===== config.mk =====
export PLATFORM = asap7
export DESIGN_NAME = uvmt_dp_probe_capture
export DESIGN_NICKNAME = d
export VERILOG_FILES = /design/src/rtl/uvmt_dp_probe_pkg.sv /design/src/rtl/uvmt_dp_probe_fifo.sv /design/src/rtl/uvmt_dp_probe_capture.sv
export SDC_FILE = /design/constraint.sdc
export NUM_CORES = 1
export LEC_CHECK = 0
export BUFFER_PORTS_ARGS = -buffer_cell BUFx2_ASAP7_75t_R
export CORE_ASPECT_RATIO = 1.5
export CORE_UTILIZATION = 50
export CORNER = BC
export CTS_CLUSTER_SIZE = 10
export DETAILED_ROUTE_END_ITERATION = 10
export PLACE_DENSITY = 0.68
export SLEW_MARGIN = 20
export SYNTH_ARGS = -nofsm -noshare
export SYNTH_HDL_FRONTEND = slang
export SYNTH_SLANG_ARGS = --single-unit

===== constraint.sdc =====
# times in ps, capacitances in fF
create_clock -name clk -period 460 [get_ports clk]
set_input_delay 23 -clock clk [delete_from_list [all_inputs] [get_ports clk]]
set_output_delay 23 -clock clk [all_outputs]
set_load 1 [all_outputs]

===== src/rtl/uvmt_dp_probe_pkg.sv =====
// rtl/uvmt_dp_probe_pkg.sv - shared types and defaults for the dp probe capture block
package uvmt_dp_probe_pkg;

    localparam int PROBE_NUM_CH = 4;
    localparam int PROBE_DATA_W = 8;
    localparam int PROBE_DEPTH  = 16;
    localparam int PROBE_TS_W   = 16;

    function automatic int ch_width(input int n);
        return (n > 1) ? $clog2(n) : 1;
    endfunction

    localparam int PROBE_CH_W = ch_width(PROBE_NUM_CH);

    typedef enum logic {
        PROBE_MODE_CHANGE   = 1'b0,
        PROBE_MODE_PERIODIC = 1'b1
    } probe_mode_e;

    typedef struct packed {
        logic [PROBE_CH_W-1:0]   ch;
        logic [PROBE_DATA_W-1:0] data;
        logic [PROBE_TS_W-1:0]   ts;
    } probe_entry_t;

endpackage


===== src/rtl/uvmt_dp_probe_fifo.sv =====
// rtl/uvmt_dp_probe_fifo.sv - first-word-fall-through FIFO with occupancy output
module uvmt_dp_probe_fifo #(
    parameter int WIDTH = 8,
    parameter int DEPTH = 16
) (
    input  logic                     clk,
    input  logic                     rst_n,
    input  logic                     push,
    input  logic [WIDTH-1:0]         push_data,
    input  logic                     pop,
    output logic [WIDTH-1:0]         head_data,
    output logic                     empty,
    output logic                     full,
    output logic [$clog2(DEPTH):0]   level
);

    localparam int AW = $clog2(DEPTH);
    localparam logic [AW:0] FULL_LEVEL = (AW + 1)'(DEPTH);

    logic [WIDTH-1:0] mem [DEPTH];
    logic [AW-1:0]    wr_ptr;
    logic [AW-1:0]    rd_ptr;
    logic [AW:0]      count;
    logic             do_push;
    logic             do_pop;

    assign empty     = (count == '0);
    assign full      = (count == FULL_LEVEL);
    assign level     = count;
    assign head_data = mem[rd_ptr];
    assign do_pop    = pop && !empty;
    // A full FIFO still accepts a write when the head leaves in the same cycle.
    assign do_push   = push && (!full || do_pop);

    always_ff @(posedge clk or negedge rst_n) begin
        if (!rst_n) begin
            wr_ptr <= '0;
            rd_ptr <= '0;
            count  <= '0;
            for (int i = 0; i < DEPTH; i++) begin
                mem[i] <= '0;
            end
        end else begin
            if (do_push) begin
                mem[wr_ptr] <= push_data;
                wr_ptr      <= wr_ptr + AW'(1);
            end
            if (do_pop) begin
                rd_ptr <= rd_ptr + AW'(1);
            end
            if (do_push && !do_pop) begin
                count <= count + (AW + 1)'(1);
            end else if (do_pop && !do_push) begin
                count <= count - (AW + 1)'(1);
            end
        end
    end

endmodule


===== src/rtl/uvmt_dp_probe_capture.sv =====
// rtl/uvmt_dp_probe_capture.sv - multi-channel probe recorder with pending slots, round-robin arbiter and FIFO
module uvmt_dp_probe_capture
    import uvmt_dp_probe_pkg::*;
#(
    parameter int  NUM_CH = PROBE_NUM_CH,
    parameter int  DATA_W = PROBE_DATA_W,
    parameter int  DEPTH  = PROBE_DEPTH,
    parameter int  TS_W   = PROBE_TS_W,
    localparam int CH_W   = ch_width(NUM_CH)
) (
    input  logic                       clk,
    input  logic                       reset_n,
    input  logic [NUM_CH*DATA_W-1:0]   probe_i,
    input  logic [NUM_CH-1:0]          ch_en_i,
    input  logic                       mode_i,
    input  logic [TS_W-1:0]            period_i,
    input  logic                       clr_ovf_i,
    output logic                       out_valid_o,
    input  logic                       out_ready_i,
    output logic [CH_W-1:0]            out_ch_o,
    output logic [DATA_W-1:0]          out_data_o,
    output logic [TS_W-1:0]            out_ts_o,
    output logic [NUM_CH-1:0]          ovf_o,
    output logic [$clog2(DEPTH):0]     level_o
);

    localparam int ENTRY_W = CH_W + DATA_W + TS_W;

    logic [TS_W-1:0]                ts_q;
    logic [TS_W-1:0]                per_cnt_q;
    logic [TS_W-1:0]                period_eff;
    logic                           prime_q;
    probe_mode_e                    mode_q;
    probe_mode_e                    mode_cur;
    logic                           mode_changed;
    logic                           per_tick;
    logic [NUM_CH-1:0][DATA_W-1:0]  prev_q;
    logic [NUM_CH-1:0][DATA_W-1:0]  slot_data_q;
    logic [NUM_CH-1:0][TS_W-1:0]    slot_ts_q;
    logic [NUM_CH-1:0]              slot_valid_q;
    logic [NUM_CH-1:0]              trig;
    logic [NUM_CH-1:0]              ovf_set;
    logic [NUM_CH-1:0]              ovf_q;
    logic [CH_W-1:0]                rr_ptr_q;
    logic [CH_W-1:0]                rr_next;
    logic [CH_W-1:0]                gnt_idx;
    logic                           gnt;
    logic                           fifo_empty;
    logic                           fifo_full;
    logic                           fifo_pop;
    logic [ENTRY_W-1:0]             push_word;
    logic [ENTRY_W-1:0]             head_word;

    assign mode_cur     = probe_mode_e'(mode_i);
    assign mode_changed = (mode_cur != mode_q);
    assign period_eff   = (period_i == '0) ? TS_W'(1) : period_i;
    // The cycle that switches mode only restarts the period counter.
    assign per_tick     = prime_q && (mode_cur == PROBE_MODE_PERIODIC) && !mode_changed
                          && (per_cnt_q >= period_eff - TS_W'(1));

    always_comb begin
        trig    = '0;
        ovf_set = '0;
        for (int c = 0; c < NUM_CH; c++) begin
            if (prime_q && ch_en_i[c]) begin
                if (mode_cur == PROBE_MODE_PERIODIC) begin
                    trig[c] = per_tick;
                end else begin
                    trig[c] = (probe_i[c*DATA_W +: DATA_W] != prev_q[c]);
                end
            end
            ovf_set[c] = trig[c] && slot_valid_q[c] && !(gnt && (gnt_idx == CH_W'(c)));
        end
    end

    always_comb begin
        int              idx;
        logic [CH_W-1:0] cand;
        gnt     = 1'b0;
        gnt_idx = '0;
        idx     = 0;
        cand    = '0;
        if (!fifo_full || fifo_pop) begin
            for (int i = 0; i < NUM_CH; i++) begin
                idx = int'(rr_ptr_q) + i;
                if (idx >= NUM_CH) begin
                    idx = idx - NUM_CH;
                end
                cand = CH_W'(idx);
                if (!gnt && slot_valid_q[cand]) begin
                    gnt     = 1'b1;
                    gnt_idx = cand;
                end
            end
        end
    end

    assign rr_next     = (gnt_idx == CH_W'(NUM_CH - 1)) ? '0 : gnt_idx + CH_W'(1);
    assign out_valid_o = !fifo_empty;
    assign fifo_pop    = out_valid_o && out_ready_i;
    assign push_word   = {gnt_idx, slot_data_q[gnt_idx], slot_ts_q[gnt_idx]};
    assign out_ch_o    = head_word[ENTRY_W-1 -: CH_W];
    assign out_data_o  = head_word[TS_W +: DATA_W];
    assign out_ts_o    = head_word[TS_W-1:0];
    assign ovf_o       = ovf_q;

    always_ff @(posedge clk or negedge reset_n) begin
        if (!reset_n) begin
            ts_q         <= '0;
            per_cnt_q    <= '0;
            prime_q      <= 1'b0;
            mode_q       <= PROBE_MODE_CHANGE;
            prev_q       <= '0;
            slot_valid_q <= '0;
            slot_data_q  <= '0;
            slot_ts_q    <= '0;
            rr_ptr_q     <= '0;
            ovf_q        <= '0;
        end else begin
            ts_q    <= ts_q + TS_W'(1);
            prime_q <= 1'b1;
            prev_q  <= probe_i;
            mode_q  <= mode_cur;
            if (mode_changed || (mode_cur != PROBE_MODE_PERIODIC)
                || (per_cnt_q >= period_eff - TS_W'(1))) begin
                per_cnt_q <= '0;
            end else begin
                per_cnt_q <= per_cnt_q + TS_W'(1);
            end
            if (gnt) begin
                rr_ptr_q <= rr_next;
            end
            // A new trigger always replaces the slot; the granted copy is already on its way out.
            for (int c = 0; c < NUM_CH; c++) begin
                if (trig[c]) begin
                    slot_valid_q[c] <= 1'b1;
                    slot_data_q[c]  <= probe_i[c*DATA_W +: DATA_W];
                    slot_ts_q[c]    <= ts_q;
                end else if (gnt && (gnt_idx == CH_W'(c))) begin
                    slot_valid_q[c] <= 1'b0;
                end
            end
            ovf_q <= (ovf_q & ~{NUM_CH{clr_ovf_i}}) | ovf_set;
        end
    end

    uvmt_dp_probe_fifo #(
        .WIDTH (ENTRY_W),
        .DEPTH (DEPTH)
    ) u_fifo (
        .clk       (clk),
        .rst_n     (reset_n),
        .push      (gnt),
        .push_data (push_word),
        .pop       (fifo_pop),
        .head_data (head_word),
        .empty     (fifo_empty),
        .full      (fifo_full),
        .level     (level_o)
    );

endmodule


Word-level counts from Yosys, hierarchy flattened
Index checks and enable logic that the tools add are counted.
{"block": "op_classes", "addsub": 15, "multipliers": 0, "div_mod_pow": 0, "order_cmp": 13, "n_eq_ne": 9, "shift": 0, "mux": 60, "bitwise": 6, "reduce_logical": 52}
{"operator": "$bwmux 416", "count": 1}
{"operator": "$bmux 26 s4", "count": 1}
{"operator": "$demux 26 s4", "count": 1}
{"operator": "$mux 26", "count": 3}
{"operator": "$mux 16", "count": 3}
{"operator": "$add 16x1->16 const B", "count": 2}
{"operator": "$bmux 16 s2", "count": 1}
{"operator": "$ne 8x8->1", "count": 4}
{"operator": "$logic_and 1x1->1", "count": 28}
{"operator": "$mux 1", "count": 28}
{"operator": "$mux 2", "count": 14}
{"operator": "$bmux 8 s2", "count": 1}
{"operator": "$ge 16x16->1", "count": 1}
{"operator": "$logic_not 16->1", "count": 1}
{"operator": "$sub 16x1->16 const B", "count": 1}
{"operator": "$lt 2x3->1 const B", "count": 5}
{"operator": "$logic_not 1->1", "count": 12}
{"operator": "$ge 5x5->1 const B", "count": 2}
{"operator": "$mux 5", "count": 2}
{"operator": "$not 4->5", "count": 2}
{"operator": "$reduce_bool 2->1", "count": 5}
{"operator": "$ge 3x3->1 const B", "count": 3}
{"operator": "$add 4x1->4 const B", "count": 2}
{"operator": "$bmux 1 s2", "count": 4}
{"operator": "other kinds (20)", "count": 28}
{"block": "word_totals", "ff_bits": 601, "latch_bits": 0, "ram_bits": 0, "romBits": 0, "out_inout_bits": 36, "n_memories": 0}

Depth between registers and ports, before layout
Gate-level depths: netlist of run 1.
{"block": "logic_depth", "depth_word": 26, "ltp_mapped": 14, "ltp_nobuf": 10}

By module
A second synthesis of run 1 with hierarchy kept.
{"block": "hier_totals", "cells_unflattened": 3294, "area_unflattened_um2": 485.806}
{"module": "uvmt_dp_probe_fifo", "n_inst": 1, "cells_each": 2195, "area_per_inst_um2": 324.507, "seq_area_each_um2": 162.625}
{"module": "uvmt_dp_probe_capture", "n_inst": 1, "cells_each": 1099, "area_per_inst_um2": 161.299, "seq_area_each_um2": 65.202}

Worst setup path after synthesis of run 1
OpenSTA, ideal clock, no wires.
{"block": "synth_path", "kind": "input port to flip-flop", "from": "in period_i[12]", "to": "reg slot_data_q[16] in the netlist's numbering", "setup_time_ps": 14.8, "arrival_time_ps": 328.8, "slack_ps": 116.4, "cell_stages": 14, "n_path_buf": 4, "path_cell_list": "BUFx6f -> OR4x1 -> OR5x1 -> BUFx6f -> OA211x2 -> AO21x2 -> AO221x1 -> OR5x1 -> AND3x1 -> OA222x2 -> BUFx6f -> BUFx12f -> NAND3x1 -> AND3x2"}
{"block": "synth_between", "elab_chain_len": 7}
{"element": "start: declaration", "line": "uvmt_dp_probe_capture.sv:16", "text": "input logic [TS_W-1:0] period_i,"}
{"element": "$logic_not 16->1", "line": "uvmt_dp_probe_capture.sv:56", "text": "assign period_eff = (period_i == '0) ? TS_W'(1) : period_i;"}
{"element": "$mux 16 (*)", "line": "uvmt_dp_probe_capture.sv:56"}
{"element": "$sub 16x1->16 (*)", "line": "uvmt_dp_probe_capture.sv:59", "text": "&& (per_cnt_q >= period_eff - TS_W'(1));"}
{"element": "$ge 16x16->1 (*)", "line": "uvmt_dp_probe_capture.sv:59"}
{"element": "$logic_and 1x1->1 (*)", "line": "uvmt_dp_probe_capture.sv:59"}
{"element": "$mux 1 (*)", "line": "uvmt_dp_probe_capture.sv:66", "text": "if (mode_cur == PROBE_MODE_PERIODIC) begin"}
{"element": "$mux 1 (*)", "line": "uvmt_dp_probe_capture.sv:65", "text": "if (prime_q && ch_en_i[c]) begin"}
{"element": "end signal: indexed assignment", "line": "uvmt_dp_probe_capture.sv:137", "text": "slot_data_q[c] <= probe_i[c*DATA_W +: DATA_W];"}
{"element": "end: declaration", "line": "uvmt_dp_probe_capture.sv:38", "text": "logic [NUM_CH-1:0][DATA_W-1:0] slot_data_q;"}
Mark *: on every way between the ends. The rest lies on a longest branch, timed or not.
A chain may end at the register's enable or synchronous reset.

Worst setup path after layout of run 1
{"block": "layout_path", "from": "reg u_fifo.rd_ptr[0]", "to": "out out_ts_o[15]"}
{"block": "layout_between", "elab_chain_len": 4}
{"element": "start: declaration", "line": "uvmt_dp_probe_fifo.sv:22", "text": "logic [AW-1:0] rd_ptr;"}
{"element": "start signal: assignment", "line": "uvmt_dp_probe_fifo.sv:49", "text": "rd_ptr <= rd_ptr + AW'(1);"}
{"element": "$not 4->5 (implied by the code)", "line": "uvmt_dp_probe_fifo.sv:30", "text": "assign head_data = mem[rd_ptr];"}
{"element": "$bmux 26 s4", "line": "uvmt_dp_probe_fifo.sv:30"}
{"element": "$mux 26 (implied by the code) (2 in a row)", "line": "uvmt_dp_probe_fifo.sv:30"}
{"element": "end: declaration", "line": "uvmt_dp_probe_capture.sv:22", "text": "output logic [TS_W-1:0] out_ts_o,"}
No other way between the ends. The select of a mux whose other input is x is not followed.

==> results of run 1 <==
## stage by stage
stage                     setup WS [ps]  area [um2]
after global placement            54.43       515.5
after CTS                         71.52       552.8
final                             59.87       552.8
after detailed placement          55.04       515.5
after global routing              62.68       552.8
after floorplan                   116.4       513.8
## worst max-delay path by stage
stage	startpoint	endpoint	slack, ps	cells after the start
after floorplan	period_i[12]	slot_data_q[16]$_DFFE_PN0P_	116	14
after global placement	period_i[12]	ovf_o[1]$_DFF_PN0_	54	12
after detailed placement	period_i[12]	ovf_o[1]$_DFF_PN0_	55	12
after CTS	u_fifo.rd_ptr[1]$_DFFE_PN0P_	out_ch_o[1]	72	7
after global routing	u_fifo.rd_ptr[1]$_DFFE_PN0P_	out_ts_o[3]	63	6
final	u_fifo.rd_ptr[0]$_DFFE_PN0P_	out_ts_o[15]	60	7
## report_power, final
group          switching [mW]  internal, mW
Clock                   0.833          1.36
Sequential              0.500          3.02
Combinational            3.28          3.00
## cell families (layout without fill, tap and decap cells)
family                   count (synthesis)  in the layout
AND/OR/NAND/NOR                        996            996
flip-flops                             601            601
AO/OA/AOI/OAI                         1124           1124
other                                    1            602
adder cells (fa/ha/maj)                  4              4
XOR/XNOR                                66             66
buffers and inverters                  632            782
## tightest hold or removal path, cell delays in order
cell and delay (ps):
BUFx2 10, BUFx2 11, BUFx2 12, BUFx8 20
BUFx6f 26
## layout make-up
| class | instances | area [um2] |
|---|---|---|
| fillers | 5188 | 415.5 |
| tie cells | 602 | 26.33 |
| flip-flops and latches | 601 | 227.8 |
| repair buffers | 375 | 29.71 |
| clock inverters | 5 | 0.9040 |
| multi-input cells | 2190 | 221.2 |
| clock buffers | 74 | 22.18 |
| inverters | 328 | 14.36 |
| well taps | 353 | 10.29 |
## registers in the layout, indices dropped and copies added (netlist names), 4 cells and up
name           flops
u_fifo.mem       416
slot_ts_q         64
prev_q            32
slot_data_q       32
per_cnt_q         16
ts_q              16
u_fifo.level       5
ovf_o              4
slot_valid_q       4
u_fifo.rd_ptr      4
u_fifo.wr_ptr      4
## routing by layer
metal | track usage (%) | vias up | wire [um]
M2 | 28.42 | 20290 | 3916
M3 | 28.38 | 2264 | 6359
M4 | 1.942 | 172 | 1220
M1 | - | 12470 | -
M6 | 0 | 4 | 0
M5 | 2.078 | 4 | 187
M7 | 0.06497 | - | 6
## layout by cell type (no fill, tap or decap), types with 4 or more instances in the layout
cell / instances
AO221x1: 5
BUFx2: 287
BUFx8: 10
AND2x2: 33
AND3x1: 122
AO32x1: 4
OR4x1: 67
BUFx3: 71
XOR2x2: 6
TIEHIx1: 602
NAND3x1: 28
BUFx16f: 64
INVx8: 4
AO22x2: 22
OR3x1: 137
AO21x1: 279
NAND2x1: 506
OR2x2: 20
AO22x1: 4
DFFASRHQNx1: 601
NOR2x1: 39
BUFx6f: 17
XNOR2x2: 60
NAND2x2: 4
OAI21x1: 23
OA21x2: 480
AOI21x1: 12
AOI22x1: 48
AND3x2: 25
INVx1: 327
OA211x2: 235
AND4x1: 6
==> flow_results.xml, run 1 <==
<?xml version="1.0" encoding="UTF-8"?>
<metrics>
  <group name="setup_path">
    <metric name="crit_path_cell_trace" unit="">BUFx6f, NAND2x1, OA211x2, OR3x1, AND3x1, AO21x1, BUFx2</metric>
    <metric name="startpoint_type_of_the_worst_setup_path" unit="">flip-flop</metric>
    <metric name="crit_path_max_fanout" unit="">141</metric>
    <metric name="crit_buf_inv" unit="">2</metric>
    <metric name="crit_slowest_cell" unit="">DFFASRHQNx1</metric>
    <metric name="crit_required" unit="ps">437</metric>
    <metric name="reg2reg_depth" unit="">7</metric>
    <metric name="r2r_startpoint" unit="">u_fifo.level[1]$_DFFE_PN0P_</metric>
    <metric name="timing.reg2reg.setup_slack" unit="ps">83</metric>
    <metric name="setup.worst_path.class" unit="">reg2out</metric>
    <metric name="path_delay_family" unit="">simple AND/OR/NAND/NOR gates</metric>
    <metric name="worstSetupEndpointType" unit="">primary output</metric>
    <metric name="critPathArrivalTime" unit="ps">377</metric>
    <metric name="critPathMaxStageDelay" unit="ps">60</metric>
    <metric name="reg2reg_capture_point" unit="">u_fifo.mem[253]$_DFFE_PN0P_</metric>
  </group>
  <group name="clock_network">
    <metric name="clk_root_buffer_cell" unit="">BUFx8</metric>
    <metric name="clkTransAtPathRegs" unit="ps">9</metric>
    <metric name="cts_inserted_buffers" unit="">70</metric>
    <metric name="post-cts-setup-buffer-count" unit="">0</metric>
    <metric name="insertion_delay" unit="ps">78</metric>
    <metric name="cts_buffer_depth" unit="">3</metric>
    <metric name="number_of_resized_instances_in_the_post_cts_repair_step" unit="">0</metric>
    <metric name="cts_hold_buf" unit="">195</metric>
    <metric name="tritoncts_clock_tree" unit="">built</metric>
    <metric name="clock_sink_count" unit="">601</metric>
    <metric name="cts-htree-levels" unit="">3</metric>
  </group>
  <group name="synth">
    <metric name="synth_simple_gate_area_share" unit="%">18.66</metric>
    <metric name="synth_adder_area_share" unit="%">0.1226</metric>
    <metric name="asyncSetResetFlopFracSynth" unit="%">100.0</metric>
    <metric name="synth_ff_type" unit="">DFFASRHQNx1</metric>
    <metric name="synthCells" unit="">3424</metric>
    <metric name="yosys.cell_types.count" unit="">42</metric>
    <metric name="post_synth_main_area_contributors" unit="">DFFASRHQNx1, OA21x2, NAND2x1, OA211x2, AO21x1</metric>
    <metric name="yosys_register_bits" unit="">601</metric>
    <metric name="ys_warn_count" unit="">1</metric>
    <metric name="post_synth_most_frequent_cells" unit="">DFFASRHQNx1, NAND2x1, OA21x2</metric>
    <metric name="dominant_cell_by_count_in_the_synthesized_netlist" unit="">DFFASRHQNx1</metric>
    <metric name="netlist.area_leader.share" unit="%">46.73</metric>
    <metric name="synth_xor_xnor_area_share" unit="%">2.171</metric>
    <metric name="main_combinational_cell_family_by_area_after_synthesis" unit="">compound AO/OA/AOI/OAI gates</metric>
    <metric name="yosysSeqAreaShare" unit="%">46.73</metric>
    <metric name="mappedNetlistArea" unit="um2">487.5</metric>
    <metric name="compound_gate_fraction_of_synth_area" unit="%">24.36</metric>
    <metric name="largest_area_contributor_in_the_synthesized_netlist" unit="">DFFASRHQNx1</metric>
    <metric name="syn_avg_cell_area" unit="um2">0.1424</metric>
  </group>
  <group name="layout">
    <metric name="layout.core_utilization" unit="%">57.09</metric>
    <metric name="final_cells" unit="">4528</metric>
    <metric name="antenna_cells_inserted" unit="">0</metric>
    <metric name="area_growth_syn_to_layout" unit="%">13.39</metric>
    <metric name="post_route_cells_drive_above_1_share" unit="%">32.41</metric>
    <metric name="nets" unit="">4226</metric>
  </group>
  <group name="sta">
    <metric name="worst_hold_slack" unit="ps">4.488</metric>
    <metric name="timing.slew.headroom" unit="%">19.13</metric>
    <metric name="grt_setup_unrepaired" unit="">false</metric>
    <metric name="layout_min_cycle_time" unit="ps">400.1</metric>
    <metric name="final.setup_skew" unit="ps">8.193</metric>
    <metric name="max_clock_freq" unit="MHz">2499</metric>
    <metric name="setup_total_negative_slack" unit="ps">0</metric>
    <metric name="timing_worst_slew_pin_value" unit="ps">258.8</metric>
    <metric name="period_share" unit="%">86.98</metric>
    <metric name="drv_slew" unit="">0</metric>
    <metric name="number_of_hold_violations_in_the_final_report" unit="">0</metric>
    <metric name="setup-violations-final" unit="">0</metric>
  </group>
  <group name="routing">
    <metric name="drc" unit="">0</metric>
    <metric name="detailedRoute.firstIterationViolations" unit="">857</metric>
    <metric name="detailedRoute.firstPassIterationCount" unit="">4</metric>
    <metric name="antenna_violating_nets_post_route" unit="">0</metric>
    <metric name="via_per_inst" unit="">7.775</metric>
    <metric name="routed-via-count" unit="">35210</metric>
    <metric name="detail_route.wirelength" unit="mm">11.69</metric>
    <metric name="post_dr_wirelength_cell" unit="um">2.582</metric>
  </group>
  <group name="global_route">
    <metric name="grt_start_max_net_pins" unit="">142</metric>
    <metric name="grt_pass1_vias" unit="">31330</metric>
    <metric name="grt-ovfl-total" unit="">0</metric>
    <metric name="track_usage" unit="%">12.55</metric>
    <metric name="grt_first_pass_wirelength" unit="mm">17.67</metric>
  </group>
  <group name="min_path">
    <metric name="holdCritPathClass" unit="">in2async</metric>
  </group>
  <group name="die">
    <metric name="core.rowCount" unit="">141</metric>
    <metric name="num_io_pins" unit="">93</metric>
    <metric name="fp.coreArea" unit="um2">968.3</metric>
    <metric name="die_outline_area" unit="mm2">0.001106</metric>
    <metric name="chipWidth" unit="um">27.50</metric>
    <metric name="overall_die_height" unit="um">40.24</metric>
    <metric name="initial_utilization" unit="%">50.35</metric>
  </group>
  <group name="job">
    <metric name="drv.max_cap_violation_count" unit="">0</metric>
  </group>
  <group name="run_status">
    <metric name="outcome" unit="">finished clean</metric>
  </group>
  <group name="pwr">
    <metric name="leakagePower" unit="nW">279.4</metric>
    <metric name="power.density" unit="mW/mm2">21700</metric>
    <metric name="power.ir.vdd_worst" unit="uV">6990</metric>
    <metric name="post-layout-total-power" unit="mW">12.00</metric>
  </group>
  <group name="place">
    <metric name="dpl.cell_count" unit="">4254</metric>
    <metric name="gp_routability_congestion" unit="">0.5638</metric>
    <metric name="io_buffers" unit="">92</metric>
    <metric name="sum_of_net_half_perimeters_after_detailed_placement" unit="mm">7.140</metric>
  </group>
</metrics>
Power figures use the tool's default switching activity.
==> run 2: changes to the inputs <==
--- a/config.mk
+++ b/config.mk
@@ -5,7 +5,7 @@
 export SDC_FILE = /design/constraint.sdc
 export NUM_CORES = 1
 export LEC_CHECK = 0
-export BUFFER_PORTS_ARGS = -buffer_cell BUFx2_ASAP7_75t_R
+export BUFFER_PORTS_ARGS = -buffer_cell BUFx3_ASAP7_75t_R
 export CORE_ASPECT_RATIO = 1.5
 export CORE_UTILIZATION = 50
 export CORNER = BC
==> flow_results.xml, run 2 (synthesis results as in run 1) <==
<?xml version="1.0" encoding="UTF-8"?>
<metrics>
  <group name="layout">
    <metric name="area_growth_syn_to_layout" unit="%">13.76</metric>
    <metric name="reg_top3" unit="">u_fifo.mem (416), slot_ts_q (64)</metric>
    <metric name="register_containing_the_most_flip_flops_in_the_final_layout" unit="">u_fifo.mem</metric>
    <metric name="nets" unit="">4219</metric>
    <metric name="largest_register_ff_count" unit="">416</metric>
    <metric name="most-common-layout-cells" unit="">TIEHIx1, DFFASRHQNx1, NAND2x1</metric>
    <metric name="most_common_library_cell_in_the_layout_ignoring_fill_and_taps" unit="">TIEHIx1</metric>
    <metric name="antenna_cells_inserted" unit="">0</metric>
    <metric name="final.fill_count" unit="">5284</metric>
    <metric name="post_route_cells_drive_above_1_share" unit="%">32.30</metric>
  </group>
  <group name="place">
    <metric name="sum_of_net_half_perimeters_after_detailed_placement" unit="mm">7.067</metric>
    <metric name="io_buffers" unit="">92</metric>
    <metric name="gp_routability_congestion" unit="">0.5606</metric>
  </group>
  <group name="clock_network">
    <metric name="post-cts-setup-buffer-count" unit="">0</metric>
    <metric name="clkTransAtPathRegs" unit="ps">9</metric>
    <metric name="clk_root_buffer_cell" unit="">BUFx8</metric>
    <metric name="cts_hold_buf" unit="">191</metric>
    <metric name="insertion_delay" unit="ps">76</metric>
    <metric name="cts-htree-levels" unit="">3</metric>
    <metric name="clock_sink_count" unit="">601</metric>
    <metric name="cts_inserted_buffers" unit="">70</metric>
    <metric name="number_of_resized_instances_in_the_post_cts_repair_step" unit="">0</metric>
    <metric name="cts_buffer_depth" unit="">3</metric>
    <metric name="tritoncts_clock_tree" unit="">built</metric>
  </group>
  <group name="routing">
    <metric name="via_per_inst" unit="">7.742</metric>
    <metric name="drc" unit="">0</metric>
    <metric name="detailedRoute.firstIterationViolations" unit="">854</metric>
    <metric name="routedLengthm2" unit="mm">3.919</metric>
    <metric name="detail_route.wirelength" unit="mm">11.73</metric>
    <metric name="antenna_violating_nets_post_route" unit="">0</metric>
    <metric name="post_dr_wirelength_cell" unit="um">2.595</metric>
    <metric name="route.m3.wl" unit="mm">6.366</metric>
    <metric name="routed-via-count" unit="">34990</metric>
    <metric name="m4_length" unit="mm">1.201</metric>
    <metric name="detailedRoute.firstPassIterationCount" unit="">4</metric>
  </group>
  <group name="global_route">
    <metric name="grt_start_max_net_pins" unit="">232</metric>
    <metric name="grt_first_pass_wirelength" unit="mm">17.69</metric>
    <metric name="grt-ovfl-total" unit="">0</metric>
    <metric name="track_usage" unit="%">12.55</metric>
    <metric name="grt_pass1_vias" unit="">31330</metric>
  </group>
  <group name="setup_path">
    <metric name="crit_required" unit="ps">437</metric>
    <metric name="crit_path_max_fanout" unit="">231</metric>
    <metric name="worstSetupEndpointType" unit="">primary output</metric>
    <metric name="critPathArrivalTime" unit="ps">434</metric>
    <metric name="r2r_startpoint" unit="">u_fifo.level[1]$_DFFE_PN0P_</metric>
    <metric name="setup.worst_path.class" unit="">reg2out</metric>
    <metric name="timing.reg2reg.setup_slack" unit="ps">79</metric>
    <metric name="reg2reg_depth" unit="">7</metric>
    <metric name="startpoint_type_of_the_worst_setup_path" unit="">flip-flop</metric>
    <metric name="reg2reg_capture_point" unit="">u_fifo.mem[183]$_DFFE_PN0P_</metric>
  </group>
  <group name="pwr">
    <metric name="post-layout-total-power" unit="mW">12.02</metric>
    <metric name="power.density" unit="mW/mm2">21680</metric>
    <metric name="leakagePower" unit="nW">282.6</metric>
    <metric name="power.ir.vdd_worst" unit="uV">7827</metric>
  </group>
  <group name="sta">
    <metric name="max_clock_freq" unit="MHz">2190</metric>
    <metric name="timing.slew.headroom" unit="%">11.59</metric>
    <metric name="setup-violations-final" unit="">0</metric>
    <metric name="timing_worst_slew_pin_value" unit="ps">282.9</metric>
    <metric name="number_of_hold_violations_in_the_final_report" unit="">0</metric>
    <metric name="setup_total_negative_slack" unit="ps">0</metric>
    <metric name="final.setup_skew" unit="ps">7.074</metric>
    <metric name="period_share" unit="%">99.25</metric>
    <metric name="grt_setup_unrepaired" unit="">false</metric>
    <metric name="drv_slew" unit="">0</metric>
    <metric name="layout_min_cycle_time" unit="ps">456.6</metric>
  </group>
  <group name="die">
    <metric name="die_outline_area" unit="mm2">0.001106</metric>
    <metric name="core.rowCount" unit="">141</metric>
    <metric name="fp.coreArea" unit="um2">968.3</metric>
    <metric name="chipWidth" unit="um">27.50</metric>
    <metric name="num_io_pins" unit="">93</metric>
    <metric name="overall_die_height" unit="um">40.24</metric>
    <metric name="initial_utilization" unit="%">50.35</metric>
  </group>
  <group name="run_status">
    <metric name="outcome" unit="">finished clean</metric>
  </group>
  <group name="min_path">
    <metric name="holdCritPathClass" unit="">in2async</metric>
  </group>
  <group name="job">
    <metric name="drv.max_cap_violation_count" unit="">0</metric>
  </group>
</metrics>
[run 2: cell count changes in the layout (fill, tap and decap cells not counted), sizes merged]
| cell | before | now |
|---|---|---|
| BUF | 449 | 440 |
| INV | 332 | 333 |
[run 2: layer usage]
metal / GRT usage, % / share of wire (%) / vias up
M3: 28.40 / 54 / 2222
M1: - / - / 12460
M2: 28.18 / 33 / 20130
M5: 2.447 / 2.1 / 0
M6: 0 / 0 / 0
M4: 1.879 / 10 / 181
M7: 0 / 0 / -
[run 2: worst max-delay path by stage]
stage,start,end,slack [ps],cells after the start
6_report,u_fifo.rd_ptr[0]$_DFFE_PN0P_,out_data_o[0],3,6
3_5_place_dp,period_i[12],slot_ts_q[37]$_DFFE_PN0P_,58,12
4_1_cts,u_fifo.rd_ptr[1]$_DFFE_PN0P_,out_ts_o[3],49,7
3_3_place_gp,period_i[12],slot_ts_q[37]$_DFFE_PN0P_,58,12
2_1_floorplan,period_i[12],slot_data_q[16]$_DFFE_PN0P_,116,14
5_1_grt,u_fifo.rd_ptr[0]$_DFFE_PN0P_,out_data_o[3],30,6
[run 2: critical path: stages (launching register included)]
cell         delay, ps
DFFASRHQNx1         61
BUFx24              46
OA211x2             85
OR3x1               23
OA21x2              14
AO21x1              21
BUFx3               17
[run 2: per-stage QoR]
stage          util (%)  setup slack, ps  hold slack, ps  instances  cell area, um2
2_1_floorplan         -            116.4           6.097       4025           513.8
3_3_place_gp      53.39            58.38           25.54       4246           516.9
3_5_place_dp      53.39            57.69           25.54       4246           516.9
4_1_cts           57.16            48.90          0.9537       4515           553.4
5_1_grt           57.28            30.31           4.416       4520           554.6
6_report          57.28            3.449           10.01       4520           554.6
[run 2: power breakdown]
group          internal [mW]  switching, mW  leakage, nW
Combinational           3.05           3.27          188
Clock                   1.33          0.835         22.4
Sequential              3.02          0.522         72.3
[run 2: layout make-up]
class | instances | area [um2] | area share [%]
well taps | 353 | 10.29 | 1.856
clock inverters | 6 | 1.050 | 0.1893
clock buffers | 72 | 21.53 | 3.883
flip-flops and latches | 601 | 227.8 | 41.08
tie cells | 602 | 26.33 | 4.748
repair buffers | 368 | 31.96 | 5.763
multi-input cells | 2190 | 221.2 | 39.89
inverters | 328 | 14.36 | 2.590
==> run 3: changes to the inputs <==
--- a/config.mk
+++ b/config.mk
@@ -6,12 +6,14 @@
 export NUM_CORES = 1
 export LEC_CHECK = 0
 export BUFFER_PORTS_ARGS = -buffer_cell BUFx3_ASAP7_75t_R
+export CELL_PAD_IN_SITES_DETAIL_PLACEMENT = 0
+export CELL_PAD_IN_SITES_GLOBAL_PLACEMENT = 1
 export CORE_ASPECT_RATIO = 1.5
-export CORE_UTILIZATION = 50
+export CORE_UTILIZATION = 45
 export CORNER = BC
 export CTS_CLUSTER_SIZE = 10
 export DETAILED_ROUTE_END_ITERATION = 10
-export PLACE_DENSITY = 0.68
+export PLACE_DENSITY_LB_ADDON = 0.1
 export SLEW_MARGIN = 20
 export SYNTH_ARGS = -nofsm -noshare
 export SYNTH_HDL_FRONTEND = slang
==> flow_results.xml, run 3 (synthesis results as in run 1) <==
<?xml version="1.0" encoding="UTF-8"?>
<metrics>
  <group name="global_route">
    <metric name="track_usage" unit="%">11.90</metric>
    <metric name="grt_pass1_vias" unit="">30860</metric>
    <metric name="grt_first_pass_wirelength" unit="mm">18.25</metric>
    <metric name="grt-ovfl-total" unit="">0</metric>
    <metric name="grt_start_max_net_pins" unit="">253</metric>
  </group>
  <group name="setup_path">
    <metric name="critPathMostFrequentCell" unit="">AO21x1</metric>
    <metric name="timing.reg2reg.setup_slack" unit="ps">81</metric>
    <metric name="crit_path_from" unit="">u_fifo.rd_ptr[0]$_DFFE_PN0P_</metric>
    <metric name="critPathArrivalTime" unit="ps">431</metric>
    <metric name="setup.worst_path.class" unit="">reg2out</metric>
    <metric name="reg2reg_capture_point" unit="">u_fifo.mem[406]$_DFFE_PN0P_</metric>
    <metric name="reg2reg_depth" unit="">8</metric>
    <metric name="crit_required" unit="ps">437</metric>
    <metric name="r2r_startpoint" unit="">u_fifo.level[1]$_DFFE_PN0P_</metric>
    <metric name="startpoint_type_of_the_worst_setup_path" unit="">flip-flop</metric>
    <metric name="crit_path_max_fanout" unit="">106</metric>
    <metric name="worstSetupEndpointType" unit="">primary output</metric>
    <metric name="setup.worst_path.end" unit="">out_ts_o[5]</metric>
    <metric name="crit_path_cell_trace" unit="">BUFx24, BUFx24, BUFx16f, NAND2x1, OA211x2, AO21x1, AO21x1, AO21x1, BUFx3</metric>
    <metric name="crit_slowest_cell" unit="">DFFASRHQNx1</metric>
    <metric name="critPathMaxStageDelay" unit="ps">52</metric>
  </group>
  <group name="routing">
    <metric name="drc" unit="">0</metric>
    <metric name="via_per_inst" unit="">7.681</metric>
    <metric name="detail_route.wirelength" unit="mm">12.31</metric>
    <metric name="route.m3.wl" unit="mm">6.659</metric>
    <metric name="antenna_violating_nets_post_route" unit="">0</metric>
    <metric name="routed-via-count" unit="">34820</metric>
    <metric name="post_dr_wirelength_cell" unit="um">2.715</metric>
    <metric name="detailedRoute.firstIterationViolations" unit="">732</metric>
    <metric name="m4_length" unit="um">942</metric>
    <metric name="routedLengthm2" unit="mm">4.519</metric>
    <metric name="detailedRoute.firstPassIterationCount" unit="">4</metric>
  </group>
  <group name="sta">
    <metric name="drv_slew" unit="">0</metric>
    <metric name="final.setup_skew" unit="ps">6.961</metric>
    <metric name="timing_worst_slew_pin_value" unit="ps">310.0</metric>
    <metric name="setup_total_negative_slack" unit="ps">0</metric>
    <metric name="number_of_hold_violations_in_the_final_report" unit="">0</metric>
    <metric name="layout_min_cycle_time" unit="ps">453.8</metric>
    <metric name="grt_setup_unrepaired" unit="">false</metric>
    <metric name="setup-violations-final" unit="">0</metric>
    <metric name="max_clock_freq" unit="MHz">2204</metric>
    <metric name="timing.slew.headroom" unit="%">3.124</metric>
    <metric name="period_share" unit="%">98.65</metric>
  </group>
  <group name="layout">
    <metric name="antenna_cells_inserted" unit="">0</metric>
    <metric name="largest_register_ff_count" unit="">416</metric>
    <metric name="post_route_cells_drive_above_1_share" unit="%">32.25</metric>
    <metric name="register_containing_the_most_flip_flops_in_the_final_layout" unit="">u_fifo.mem</metric>
    <metric name="area_growth_syn_to_layout" unit="%">13.84</metric>
    <metric name="most-common-layout-cells" unit="">TIEHIx1, DFFASRHQNx1, NAND2x1</metric>
    <metric name="final.fill_count" unit="">5853</metric>
    <metric name="nets" unit="">4216</metric>
    <metric name="reg_top3" unit="">u_fifo.mem (416), slot_ts_q (64)</metric>
    <metric name="final_cells" unit="">4534</metric>
    <metric name="most_common_library_cell_in_the_layout_ignoring_fill_and_taps" unit="">TIEHIx1</metric>
  </group>
  <group name="clock_network">
    <metric name="clk_root_buffer_cell" unit="">BUFx8</metric>
    <metric name="insertion_delay" unit="ps">75</metric>
    <metric name="tritoncts_clock_tree" unit="">built</metric>
    <metric name="clock_sink_count" unit="">601</metric>
    <metric name="cts-htree-levels" unit="">3</metric>
    <metric name="clkTransAtPathRegs" unit="ps">8</metric>
    <metric name="cts_buffer_depth" unit="">3</metric>
    <metric name="cts_inserted_buffers" unit="">70</metric>
  </group>
  <group name="place">
    <metric name="io_buffers" unit="">92</metric>
    <metric name="gp_routability_congestion" unit="">0.5524</metric>
    <metric name="dpl.cell_count" unit="">4260</metric>
    <metric name="sum_of_net_half_perimeters_after_detailed_placement" unit="mm">7.437</metric>
  </group>
  <group name="pwr">
    <metric name="power_frac_seq" unit="%">29.0</metric>
    <metric name="p_sw" unit="mW">4.658</metric>
    <metric name="leakagePower" unit="nW">281.8</metric>
    <metric name="intPower" unit="mW">7.469</metric>
    <metric name="power.ir.vdd_worst" unit="uV">8767</metric>
    <metric name="power.density" unit="mW/mm2">21850</metric>
    <metric name="switching_share" unit="%">38.41</metric>
    <metric name="comb_power_share" unit="%">53.2</metric>
    <metric name="clock_power_share" unit="%">17.8</metric>
  </group>
  <group name="die">
    <metric name="num_io_pins" unit="">93</metric>
    <metric name="initial_utilization" unit="%">45.15</metric>
    <metric name="die_outline_area" unit="mm2">0.001222</metric>
    <metric name="fp.coreArea" unit="mm2">0.001080</metric>
    <metric name="overall_die_height" unit="um">42.31</metric>
    <metric name="chipWidth" unit="um">28.87</metric>
    <metric name="core.rowCount" unit="">149</metric>
  </group>
  <group name="run_status">
    <metric name="outcome" unit="">finished clean</metric>
  </group>
  <group name="job">
    <metric name="drv.max_cap_violation_count" unit="">0</metric>
  </group>
  <group name="min_path">
    <metric name="holdCritPathClass" unit="">in2async</metric>
  </group>
</metrics>
## run 3: cell count changes in the layout (fill, tap and decap cells not counted)
cell and delta:
BUFx16f +3, AO21x1 -2, AO21x2 +2, BUFx12 -1, INVx8 -5, BUFx24 +1
BUFx6f -4, BUFx3 +1, BUFx10 -1
## run 3: power by group through the flow
stage	Clock [mW]	Sequential (mW)	Combinational, mW
floorplan	0	3.49	5.42
global placement	0	3.55	6.33
detailed placement	0	3.55	6.34
CTS	2.18	3.52	6.40
global route	2.25	3.56	6.71
finish	2.16	3.52	6.45
## run 3: repair_timing
item | 4_1_cts | 5_1_grt
resized for setup | 0 | 2
setup buffers | 0 | 3
setup endpoints to repair | 0 | 2
endpoints found under the hold margin | 264 | 0
hold buffers | 192 | 0
## run 3: worst min path at each step
stage	to	slack, ps	start
floorplan	mode_q$_DFF_PN0_	6	reset_n
global placement	prev_q[2]$_DFF_PN0_	26	probe_i[2]
detailed placement	prev_q[2]$_DFF_PN0_	26	probe_i[2]
CTS	prev_q[26]$_DFF_PN0_	0.2	probe_i[26]
global route	u_fifo.mem[23]$_DFFE_PN0P_	2	reset_n
finish	u_fifo.mem[23]$_DFFE_PN0P_	4	reset_n
## run 3: layout make-up
cell class | instances | area [um2] | share of cell area (%)
repair buffers | 365 | 31.78 | 5.727
tie cells | 602 | 26.33 | 4.745
clock inverters | 1 | 0.3208 | 0.05780
multi-input cells | 2190 | 221.3 | 39.87
clock buffers | 74 | 22.18 | 3.996
flip-flops and latches | 601 | 227.8 | 41.05
inverters | 328 | 14.36 | 2.588
well taps | 373 | 10.88 | 1.960
## run 3: layer usage
metal	track usage [%]	part of all wire, %
M6	0	0
M3	26.67	54
M2	27.31	37
M4	1.771	7.7
M5	1.907	1.5
M7	0	0
## run 3: critical path, delay by kind of cell (launching register included)
family                 cells  cell delay (ps)
flip-flops                 1               52
buffers and inverters      4               85
AND/OR/NAND/NOR            1               44
AO/OA/AOI/OAI              4               69
## run 3: through the flow
stage	setup WS (ps)	area (um2)	hold slack (ps)	total power [mW]	utilization, %
after floorplan	116.4	513.8	6.097	8.907	-
after global placement	78.55	516.8	25.61	9.874	47.86
after detailed placement	79.36	516.8	25.67	9.893	47.86
after CTS	44.82	553.3	0.1940	12.10	51.24
after global routing	30.77	554.9	2.168	12.51	51.40
final	6.220	554.9	4.188	12.13	51.40
